==> src/rtl/timer_counter_pkg.sv <==
// Shared constants for the timer counter: state encodings, mode/direction codes, default width.
package timer_counter_pkg;

  localparam int unsigned DEFAULT_WIDTH = 8;

  typedef logic [1:0] state_t;

  localparam state_t IDLE = 2'd0;
  localparam state_t RUN  = 2'd1;
  localparam state_t DONE = 2'd2;

  localparam logic MODE_CONT    = 1'b0;
  localparam logic MODE_ONESHOT = 1'b1;

  localparam logic DIR_UP   = 1'b0;
  localparam logic DIR_DOWN = 1'b1;

endpackage

==> src/rtl/timer_counter_edge_detect_rise.sv <==
// Samples a pclk-synchronous level and emits a one-cycle pulse on each rising edge.
module edge_detect_rise (
  input  logic pclk,
  input  logic preset,
  input  logic d,
  output logic pulse
);

  logic d_q;

  // Previous-cycle copy of the input level.
  always_ff @(posedge pclk or posedge preset) begin
    if (preset) d_q <= 1'b0;
    else        d_q <= d;
  end

  assign pulse = d & ~d_q;

endmodule

==> src/rtl/timer_counter.sv <==
// Up/down counter driven by rising edges of int_clk, with load, wrap flags and one-shot mode.
module timer_counter
  import timer_counter_pkg::*;
#(
  parameter int unsigned WIDTH = DEFAULT_WIDTH
) (
  input  logic             pclk,
  input  logic             preset,
  input  logic             int_clk,
  input  logic             en,
  input  logic             mode,
  input  logic             up_down,
  input  logic             load,
  input  logic [WIDTH-1:0] tdr,
  input  logic             clr_ovf,
  input  logic             clr_udf,
  output logic [WIDTH-1:0] cnt,
  output logic             ovf,
  output logic             udf,
  output logic             busy
);

  localparam logic [WIDTH-1:0] MAX = '1;

  logic   tick;
  logic   cnt_step;
  logic   wrap_up;
  logic   wrap_dn;
  state_t state;
  state_t state_next;

  edge_detect_rise u_tick (
    .pclk   (pclk),
    .preset (preset),
    .d      (int_clk),
    .pulse  (tick)
  );

  // A tick only advances the count while running and enabled; a load in the same cycle drops it.
  assign cnt_step = (state == RUN) && en && tick && !load;
  assign wrap_up  = cnt_step && (up_down == DIR_UP)   && (cnt == MAX);
  assign wrap_dn  = cnt_step && (up_down == DIR_DOWN) && (cnt == '0);

  // Next-state logic: enable gates RUN, a one-shot wrap parks in DONE until en drops.
  always_comb begin
    state_next = state;
    case (state)
      IDLE: if (en) state_next = RUN;
      RUN: begin
        if (!en)                                             state_next = IDLE;
        else if ((mode == MODE_ONESHOT) && (wrap_up || wrap_dn)) state_next = DONE;
      end
      DONE:    if (!en) state_next = IDLE;
      default: state_next = IDLE;
    endcase
  end

  // State register; busy is registered alongside so it always equals (state == RUN).
  always_ff @(posedge pclk or posedge preset) begin
    if (preset) begin
      state <= IDLE;
      busy  <= 1'b0;
    end else begin
      state <= state_next;
      busy  <= (state_next == RUN);
    end
  end

  // Counter: load has priority over counting; arithmetic wraps modulo 2**WIDTH.
  always_ff @(posedge pclk or posedge preset) begin
    if (preset)        cnt <= '0;
    else if (load)     cnt <= tdr;
    else if (cnt_step) cnt <= (up_down == DIR_UP) ? cnt + 1'b1 : cnt - 1'b1;
  end

  // Sticky wrap flags; a set in the same cycle as a clear keeps the flag high.
  always_ff @(posedge pclk or posedge preset) begin
    if (preset) begin
      ovf <= 1'b0;
      udf <= 1'b0;
    end else begin
      if (wrap_up)      ovf <= 1'b1;
      else if (clr_ovf) ovf <= 1'b0;
      if (wrap_dn)      udf <= 1'b1;
      else if (clr_udf) udf <= 1'b0;
    end
  end

endmodule

==> config.mk <==
export PLATFORM = ihp-sg13g2
export DESIGN_NAME = timer_counter
export DESIGN_NICKNAME = d
export VERILOG_FILES = /design/src/rtl/timer_counter_pkg.sv /design/src/rtl/timer_counter_edge_detect_rise.sv /design/src/rtl/timer_counter.sv
export SDC_FILE = /design/constraint.sdc
export NUM_CORES = 1
export LEC_CHECK = 0
export BUFFER_PORTS_ARGS = -buffer_cell sg13g2_buf_2
export CORE_AREA = 24 24 87 90
export DETAILED_ROUTE_END_ITERATION = 16
export DIE_AREA = 0 0 111 114
export GPL_ROUTABILITY_DRIVEN = 0
export GPL_TIMING_DRIVEN = 0
export PLACE_DENSITY = 0.73
export SYNTH_ARGS = -nofsm -noshare
export SYNTH_HDL_FRONTEND = slang
export SYNTH_SLANG_ARGS = --single-unit
==> constraint.sdc <==
create_clock -name pclk -period 1 [get_ports pclk]
set_input_delay 0.15 -clock pclk [delete_from_list [all_inputs] [get_ports pclk]]
set_output_delay 0.15 -clock pclk [all_outputs]
set_load 0.005 [all_outputs]
# Yosys cells after proc, flatten, opt, wreduce, memory -nomap -nowiden
# Index checks and enable logic that the tools add are counted.
# classes
eq_ne,4
n_addsub,2
bitwise,3
mux,12
reduce_logical,15
# ops
cell,n
$mux W8,3
$add A8 B1 Y8 const B,1
$eq A8 B8 Y1 const B,1
$logic_and A1 B1 Y1,8
$logic_not A8 Y1,1
$mux W2,4
$sub A8 B1 Y8 const B,1
$pmux W2 S3,1
$reduce_bool A2 Y1,3
$eq A2 B1 Y1 const B,2
$mux W1,4
$eq A2 B2 Y1 const B,1
$logic_not A2 Y1,1
$not A1 Y1,2
$and A1 B1 Y1,1
$logic_not A1 Y1,1
$logic_or A1 B1 Y1,1
# word_totals
word_cells,42
inputBits,17
reg_bits,14
out_inout_bits,11

# Logic depth before layout (Yosys ltp)
# Gate-level depths: netlist of the first run.
# depth
word_depth,12
mapped_depth,6
depth_no_buf,5

# By module
# Synthesis of the first run repeated with hierarchy kept, for this count alone.
# unflattened
hier_cells,105
area_unflattened_um2,1578.3
# modules_own_cells
mod,area_each_um2,seq_area_each_um2,n_inst,cells_each
timer_counter,1511.2,587.9,1,102
edge_detect_rise,67.1,49.0,1,3

# Least setup slack after synthesis of the first run
# Ideal clock, no wire load.
# synth_timing
path_type,flip-flop to flip-flop
start,reg cnt[0]
end,reg cnt[6]
arrival_time_ps,921
path_stages_with_launch,6
setup_ps,119
path_buffers,0
setup_slack_ps,-40
synth_period_minus_slack_ps,1040
required_time_ps,881
path_cell_list,dfrbpq_1 > and2_1 > nand4_1 > mux2_1 > a21o_1 > a21o_1
# synth_between
elab_chain_cells,4
elab_cells_between_ends,5
cone_classes,add/sub (2); mux (3)
# synth_lines
element,line_no,rtl
from (decl),timer_counter.sv:17,"output logic [WIDTH-1:0] cnt,"
from (signal assigned),timer_counter.sv:72,else if (load) cnt <= tdr;
from (signal assigned),timer_counter.sv:73,else if (cnt_step) cnt <= (up_down == DIR_UP) ? cnt + 1'b1 : cnt - 1'b1;
$add A8 B1 Y8 or $sub A8 B1 Y8 (tied branches),timer_counter.sv:73,
$mux W8 (*) (2 in series),timer_counter.sv:73,
$mux W8 (*),timer_counter.sv:72,
# Every way passes the cells marked *; elsewhere a longest branch is shown, timed or not. The select of a mux whose other input is x is not followed.
# A chain may end at the register's enable or synchronous reset.

# Worst setup path after layout of the first run
# layout_timing
start,reg cnt[1]
end,reg cnt[6]
# Same word-level chain as after synthesis.

==> results of run 1 <==
[per-stage QoR]
step	std cells	hold slack, ns	cell area, um^2	util	setup TNS, ns
after floorplan	92	0.1822	1435	-	0
after global placement	119	0.2499	1680	0.4418	-0.5721
after detailed placement	124	0.2530	1716	0.4513	-2.379
after CTS	138	0.05741	1867	0.4909	-0.5383
after global routing	148	0.03004	1963	0.5162	-0.9074
final	148	0.05961	1963	0.5162	-0.2238
[cells by family after synthesis]
logic type,count (synthesis),share of synthesized area
AND/OR/NAND/NOR,43,0.2849
AO/OA/AOI/OAI,24,0.1770
flip-flops,13,0.4444
buffers and inverters,8,0.04558
multiplexers,3,0.03798
XOR/XNOR,1,0.01013
[power breakdown]
part           internal, mW  switching [mW]
clock                0.0635           0.109
combinational        0.0947          0.0896
sequential            0.732          0.0245
[synthesized netlist by cell type (all sizes together) (2+ instances only)]
cell type / count / area, um^2
dfrbpq: 13 / 636.9
a21oi: 4 / 41.73
or4: 2 / 29.03
nand3: 4 / 36.29
nand2b: 6 / 59.88
o21ai: 8 / 72.58
a22oi: 8 / 86.79
nor2: 9 / 72.58
buf: 3 / 38.10
a21o: 3 / 38.10
inv: 5 / 27.22
nand2: 9 / 65.32
nor2b: 5 / 48.99
mux2: 3 / 54.43
nand4: 4 / 43.55
[timing repair]
item | in CTS | in global routing
setup endpoints to repair | 12 | 12
resized for setup | 6 | 8
setup buffers | 10 | 12
pin swaps | 4 | 8
[worst max-delay path, cell delays in order, from the launching register on]
cell and delay (ns):
dfrbpq_2 0.23, and2_2 0.12, nand4_1 0.20, mux2_1 0.18, a21o_1 0.11, a21o_1 0.11
[cell type report]
type,count,area share
multi-input combinational,71,0.3817
sequential,13,0.3281
timing repair buffer,54,0.2560
clock buffer,3,0.01386
inverter,5,0.01386
buffer,1,0.003697
clock inverter,1,0.002773
[layer usage]
layer	routed length [um]	vias up	global-route usage	part of all wire
Metal5	0	-	0	0
Metal2	1956	398	0.1037	0.54
Metal3	1554	24	0.05712	0.43
Metal1	-	451	-	-
Metal4	98	0	0	0.027
[state kept, by name (all words and copies together) (netlist names)]
signal	flops
cnt	8
ovf	1
state	2
u_tick.d_q	1
udf	1
[final timing paths]
path                                     from                   end
setup / recovery           cnt[1]$_DFFE_PP0P_    cnt[6]$_DFFE_PP0P_
hold / removal                        int_clk  u_tick.d_q$_DFF_PP0_
setup reg to reg           cnt[1]$_DFFE_PP0P_    cnt[6]$_DFFE_PP0P_
hold reg to reg               udf$_DFFE_PP0P_       udf$_DFFE_PP0P_
max in group asynchronous              preset    cnt[3]$_DFFE_PP0P_
min in group asynchronous              preset  u_tick.d_q$_DFF_PP0_
==> metrics.csv, run 1 <==
metric;value;unit
syn-num-nets;109;
placementRows;16;
timing.fmax;0.9370;GHz
rrSetupSlack;-0.07;ns
worst_slew_pin_slew;0.2541;ns
totalWireLength;3.609;mm
seqCellArea;644.1;um^2
drv_cap;0;
critPathKind;flip-flop to flip-flop;
violations;setup timing;
leakage;124.0;nW
area_growth;36.96;%
insertion_delay;0.17;ns
antenna_found_initial;0;
hpwl;2.617;mm
grt_max_degree;9;
port_buffers;27;
cp-end-kind;flip-flop;
final_net_count;166;
power_density;567.2;mW/mm^2
hold_depth;1;
cts_tree;done;
drv_fanout;0;
cts_root_buf;buf_2;
ff2ff_path_depth;5;
grt_pass1_wl;5.313;mm
min_path_type;input port to flip-flop;
clk_pin_slew;0.08;ns
wire_per_inst;24.39;um
finalCritPeriodShare;1.067;
first_pass_iters;4;
ios;28;
vias;873;
drtIter0Drc;75;
synth_ff_type;dfrbpq_1;
synth_seq_area_share;0.4444;
htree_levels;1;
grt_overflow;0;
hold_viol;0;
cp.required;1.06;ns
drc_errors;0;
slew_headroom;0.8987;
die-height;114;um
synthCells;92;
p_total;1.114;mW
clockBufferDepth;2;
setup_ws;-0.06727;ns
synth_cell_types;26;
avgSynthCellArea;15.58;um^2
core_area;0.003803;mm^2
ys_seq_elements;13;
via_per_inst;5.899;
die_x;111;um
num-fill-cells;235;
die_area;0.01265;mm^2
syn_area;0.001433;mm^2
yosys_warnings;1;
grt_pass1_vias;836;
cp.arrival;1.13;ns
crit_path_start_kind;flip-flop;
final_cell_mix;buf_2 (34), buf_1 (22), nand2_1 (9), dfrbpq_1 (9);
clock-sinks;13;
min_period;1.067;ns
cp_max_fo;4;
drive_gt1_frac;0.3378;
cts_buffers;3;
clock_skew;0.007394;ns
track_usage;0.03862;
initial_core_util;0.3769;
outcome;finished with violations;
finalSetupViolCount;9;
maxSlewViolCount;0;
final_common_cell;buf_2;
taps;0;
dpl_worst_slack;-0.3045;ns
multiInputGateArea;749.3;um^2
ant_nets;0;
cts_hold_buf;0;
diodes;0;
rsz0062_at_grt;yes;
vdd_drop_max;2680;uV
Note: power is estimated with default switching activity, not from simulation.
==> run 2, diff against run 1 <==
- ABC_AREA: not set -> 1
- PLACE_DENSITY: 0.73 -> 0.76
==> run 2 against run 1 <==
The flow still finishes with violations (setup timing). Cell count rose by 10%. Clock skew fell by 0.0054 ns. First-iteration DRC count down 20%. Flip-flop and latch count is the same. Sequential power up 2%. Non-clock buffer count rose by 1. Synthesized cell count is 14% higher. Maximum frequency shrank 4.6%.
==> metrics.csv, run 2 <==
metric;value;unit
outcome;finished with violations;
violations;setup timing;
dp_cells;135;
avgSynthCellArea;14.69;um^2
multiInputGateArea;811.0;um^2
reg_top3;cnt: 8 flops, state: 2 flops;
synth_cell_types;24;
cts_hold_buf;0;
min_path_type;input port to flip-flop;
endpoint;cnt[7]$_DFFE_PP0P_;
die-height;114;um
clock-sinks;13;
drc_errors;0;
taps;0;
clk_pin_slew;0.07;ns
clock_skew;0.002016;ns
setup_ws;-0.1190;ns
dpl-instance-area;0.001807;mm^2
slew_headroom;0.9153;
die_x;111;um
cts_buffers;3;
via_per_inst;5.718;
setup.worst_path.start;cnt[3]$_DFFE_PP0P_;
ys_top_cells_by_area;dfrbpq_1 (41%), nand2_1 (9.9%), o21ai_1 (6.5%);
vias;932;
hpwl;2.939;mm
cp-end-kind;flip-flop;
cts_root_buf;buf_2;
initial_core_util;0.4055;
critPathKind;flip-flop to flip-flop;
maxSlewViolCount;0;
seqCellArea;645.9;um^2
worst_slew_pin_slew;0.2123;ns
final_common_cell;buf_2;
core_area;0.003803;mm^2
synth_top_area_share;0.4130;
htree_levels;1;
area_growth;34.47;%
grt_pass1_vias;884;
finalSetupViolCount;2;
final_net_count;181;
finalCritPeriodShare;1.119;
synth_ff_type;dfrbpq_1;
power_density;589.7;mW/mm^2
yosys_warnings;1;
antenna_found_initial;0;
synthCells;105;
num-fill-cells;238;
crit_path_start_kind;flip-flop;
die_area;0.01265;mm^2
regToRegStartpoint;cnt[3]$_DFFE_PP0P_;
placementRows;16;
final_cell_mix;buf_2 (32), buf_1 (23), nand2_1 (16);
p_total;1.223;mW
grt_max_degree;9;
rrSetupSlack;-0.12;ns
track_usage;0.04215;
drive_gt1_frac;0.3374;
synth_area_leader_cell;dfrbpq_1;
grt_overflow;0;
grt_pass1_wl;5.817;mm
hold_viol;0;
dpl_worst_slack;-0.4028;ns
timing.fmax;0.8936;GHz
min_period;1.119;ns
port_buffers;26;
largest_reg_flops;8;
insertion_delay;0.17;ns
stdcell_count;163;
synth_seq_area_share;0.4130;
ff2ff_path_depth;8;
drv_fanout;0;
syn_area;0.001542;mm^2
cts_tree;done;
ys_top_cells_by_count;nand2_1 (21), dfrbpq_1 (13), o21ai_1 (11);
synth.most_common_cell;nand2_1;
ios;28;
cp.arrival;1.18;ns
vdd_drop_max;5091;uV
utilization;0.5453;
diodes;0;
fin_area;0.002074;mm^2
clockBufferDepth;2;
leakage;117.2;nW
cp_max_fo;6;
totalWireLength;4.025;mm
r2r-end;cnt[7]$_DFFE_PP0P_;
ys_seq_elements;13;
drtIter0Drc;60;
drv_cap;0;
cp.required;1.06;ns
rsz0062_at_grt;yes;
first_pass_iters;4;
wire_per_inst;24.69;um
regMostFlops;cnt;
ant_nets;0;
syn-num-nets;122;
## run 2: worst min path at each step
stage                                 endpoint  slack (ns)  cells after the start    start
final                     u_tick.d_q$_DFF_PP0_        0.07                      1  int_clk
after global routing      u_tick.d_q$_DFF_PP0_        0.05                      1  int_clk
after CTS                 u_tick.d_q$_DFF_PP0_        0.07                      1  int_clk
after detailed placement  u_tick.d_q$_DFF_PP0_        0.25                      1  int_clk
after global placement    u_tick.d_q$_DFF_PP0_        0.25                      1  int_clk
after floorplan           u_tick.d_q$_DFF_PP0_        0.18                      0  int_clk
## run 2: stage by stage
step,hold slack [ns],TNS (ns)
floorplan,0.1822,0
global placement,0.2521,-1.090
detailed placement,0.2511,-3.376
CTS,0.06824,-0.08224
global route,0.05242,-0.4286
finish,0.07360,-0.1251
## run 2: repair_timing
item / CTS / global route
setup buffers: 7 / 17
cloned: 0 / 0
endpoints found under the hold margin: 0 / 0
setup endpoints to repair: 12 / 8
resized for setup: 6 / 13
pin swaps: 2 / 12
## run 2: per-layer routing
metal / vias up / global-route usage / share of wire / wire length (um)
Metal4: 0 / 0 / 0.063 / 253
Metal1: 485 / - / - / -
Metal5: - / 0 / 0 / 0
Metal2: 395 / 0.1061 / 0.50 / 1995
Metal3: 52 / 0.06763 / 0.44 / 1775
## run 2: worst max-delay path, cell delays in order, from the launching register on
cell and delay [ns]:
dfrbpq_2 0.24, xor2_1 0.18, nand2_2 0.10, nor3_2 0.13
nand3_1 0.16, nand2_1 0.06, nand2_1 0.05, nand3_1 0.05
nand2_1 0.04
## run 2: report_power, final
group / total (mW) / internal [mW] / switching (mW)
Combinational: 0.291 / 0.143 / 0.148
Clock: 0.161 / 0.0632 / 0.0975
Sequential: 0.771 / 0.737 / 0.0342
Total: 1.22 / 0.943 / 0.280
## run 2: area by class of cell
type | instances | area share
Multi-Input combinational cell | 80 | 0.3911
Sequential cell | 13 | 0.3115
Timing Repair Buffer | 54 | 0.2213
Buffer | 2 | 0.03325
Inverter | 10 | 0.02712
Clock buffer | 3 | 0.01312
Clock inverter | 1 | 0.002625
## run 2: kinds of logic (layout without fill, tap and decap cells)
family | Yosys count | in the layout | share of synthesized area
compound gates | 20 | 20 | 0.1257
xor+xnor | 8 | 8 | 0.07531
flops | 13 | 13 | 0.4130
simple gates | 52 | 52 | 0.3059
buf+inv | 12 | 70 | 0.08001
==> run 3, diff against run 2 <==
- CELL_PAD_IN_SITES_DETAIL_PLACEMENT: not set -> 0
- CELL_PAD_IN_SITES_GLOBAL_PLACEMENT: not set -> 1
- CORE_AREA: 24 24 87 90 -> not set
- CORE_MARGIN: not set -> 24
- CORE_UTILIZATION: not set -> 35
- DIE_AREA: 0 0 111 114 -> not set
- PLACE_DENSITY: 0.76 -> 0.85
==> run 3 against run 2 <==
Worst setup slack gained 0.075 ns. Via count decreased by 5.5%. Critical path type unchanged. Cell count decreased by 4.3%. Clock power grew 4%. Largest power group unchanged. Sequential share of layout area increased by 0.42 points. Critical endpoint unchanged. Total power decreased by 0.27%. Register-to-register slack improved by 0.08 ns. The run still ends with setup timing unresolved. Combinational power decreased by 2%. Maximum frequency increased by 7.2%. Cell area fell by 1.0%. Clock skew up 0.0012 ns.
==> metrics.csv, run 3 (synthesis results as in run 2) <==
metric;value;unit
grt_pass1_wl;5.572;mm
drc_errors;0;
r2r-end;cnt[7]$_DFFE_PP0P_;
maxSlewViolCount;0;
diodes;0;
first_pass_iters;4;
worst_slew_pin_slew;0.2281;ns
final_common_cell;buf_2;
reg_top3;cnt: 8 flops, state: 2 flops;
drv_fanout;0;
drtIter0Drc;48;
clock_skew;0.003221;ns
vias;881;
die_x;114.4;um
core_area;0.004006;mm^2
switching_power;0.2761;mW
grt_overflow;0;
outcome;finished with violations;
hold_viol;0;
drive_gt1_frac;0.3590;
setup.worst_path.start;cnt[3]$_DFFE_PP0P_;
port_buffers;26;
drv_cap;0;
grt_pass1_vias;902;
slew_headroom;0.9090;
ios;28;
cp.arrival;1.10;ns
taps;0;
num-fill-cells;250;
insertion_delay;0.17;ns
p_int;0.9433;mW
htree_levels;1;
final_cell_mix;buf_2 (29), buf_1 (18), nand2_1 (16);
cp_max_fo;6;
cts_buffers;3;
clockBufferDepth;2;
regMostFlops;cnt;
clk_pin_slew;0.07;ns
vdd_drop_max;8885;uV
cp-end-kind;flip-flop;
min_path_type;input port to flip-flop;
rsz0062_at_grt;yes;
power_density;594.3;mW/mm^2
wire_per_inst;23.81;um
timing.fmax;0.9582;GHz
totalWireLength;3.714;mm
violations;setup timing;
initial_core_util;0.3850;
finalSetupViolCount;2;
area_growth;33.06;%
ant_nets;0;
clockPowerShare;0.137;
antenna_found_initial;0;
leakage;132.5;nW
dp_cells;135;
endpoint;cnt[7]$_DFFE_PP0P_;
min_period;1.044;ns
hpwl;2.803;mm
clock-sinks;13;
regToRegStartpoint;cnt[3]$_DFFE_PP0P_;
switching_share;0.2264;
setup_ws;-0.04367;ns
die-height;114.4;um
multiInputGateArea;818.3;um^2
hold_start;int_clk;
finalCritPeriodShare;1.044;
seqCellArea;647.7;um^2
power_frac_seq;0.629;
dpl_worst_slack;-0.4048;ns
cp.required;1.06;ns
rrSetupSlack;-0.04;ns
placementRows;16;
cts_tree;done;
via_per_inst;5.647;
stdcell_count;156;
final_net_count;174;
pwr-share-comb;0.234;
critPathKind;flip-flop to flip-flop;
die_area;0.01308;mm^2
crit_path_start_kind;flip-flop;
cts_root_buf;buf_2;
track_usage;0.03935;
largest_reg_flops;8;
grt_max_degree;9;
ff2ff_path_depth;9;
## run 3: cell types whose count changed in the layout (fill, tap and decap cells not counted), sizes merged
cell,before,now
buf,59,52
## run 3: layer usage
| metal | GRT usage | up-vias | routed length, um |
|---|---|---|---|
| Metal1 | - | 470 | - |
| Metal2 | 0.09158 | 393 | 1906 |
| Metal3 | 0.06834 | 18 | 1751 |
| Metal4 | 0 | 0 | 56 |
| Metal5 | 0 | - | 0 |
## run 3: worst min-delay path by stage
stage	slack, ns	end	depth (start not counted)
4_1_cts	0.06	u_tick.d_q$_DFF_PP0_	1
5_1_grt	0.05	u_tick.d_q$_DFF_PP0_	1
6_report	0.06	u_tick.d_q$_DFF_PP0_	1
3_3_place_gp	0.25	u_tick.d_q$_DFF_PP0_	1
2_1_floorplan	0.18	u_tick.d_q$_DFF_PP0_	0
3_5_place_dp	0.25	u_tick.d_q$_DFF_PP0_	1
## run 3: power groups by stage
stage	sequential, mW	combinational (mW)	clock, mW
after floorplan	0.770	0.143	0
after global placement	0.780	0.212	0
after detailed placement	0.781	0.219	0
after CTS	0.769	0.237	0.171
after global routing	0.770	0.319	0.189
final	0.767	0.285	0.167
## run 3: layout make-up
class / count / area share
repair buffers: 47 / 0.2087
inverters: 10 / 0.02741
flip-flops and latches: 13 / 0.3156
clock inverters: 1 / 0.002653
multi-input cells: 80 / 0.3988
clock buffers: 3 / 0.01326
plain buffers: 2 / 0.03360
## run 3: per-stage QoR
stage | util | total power [mW] | TNS [ns] | area [um^2] | hold WS (ns)
2_1_floorplan | - | 0.9139 | 0 | 1542 | 0.1822
3_3_place_gp | 0.4438 | 0.9918 | -1.378 | 1778 | 0.2520
3_5_place_dp | 0.4511 | 0.9997 | -3.479 | 1807 | 0.2475
4_1_cts | 0.4774 | 1.176 | -0.06141 | 1912 | 0.06171
5_1_grt | 0.5122 | 1.278 | -0.4720 | 2052 | 0.04606
6_report | 0.5122 | 1.220 | -0.04910 | 2052 | 0.06410
## run 3: repair_timing
item,CTS,global route
setup buffers,5,12
setup endpoints to repair,12,9
hold endpoints to repair,0,0
pin swaps,3,11
gates resized for setup,7,14
hold buffers,0,0
## run 3: worst max-delay path, stage by stage, from the launching register on
cell	delay [ns]
dfrbpq_2	0.23
xor2_1	0.15
nand2_2	0.10
nor3_2	0.10
nand2_1	0.09
nand2_2	0.05
nand2_1	0.05
nand2_1	0.04
nand3_1	0.08
nand2_1	0.04
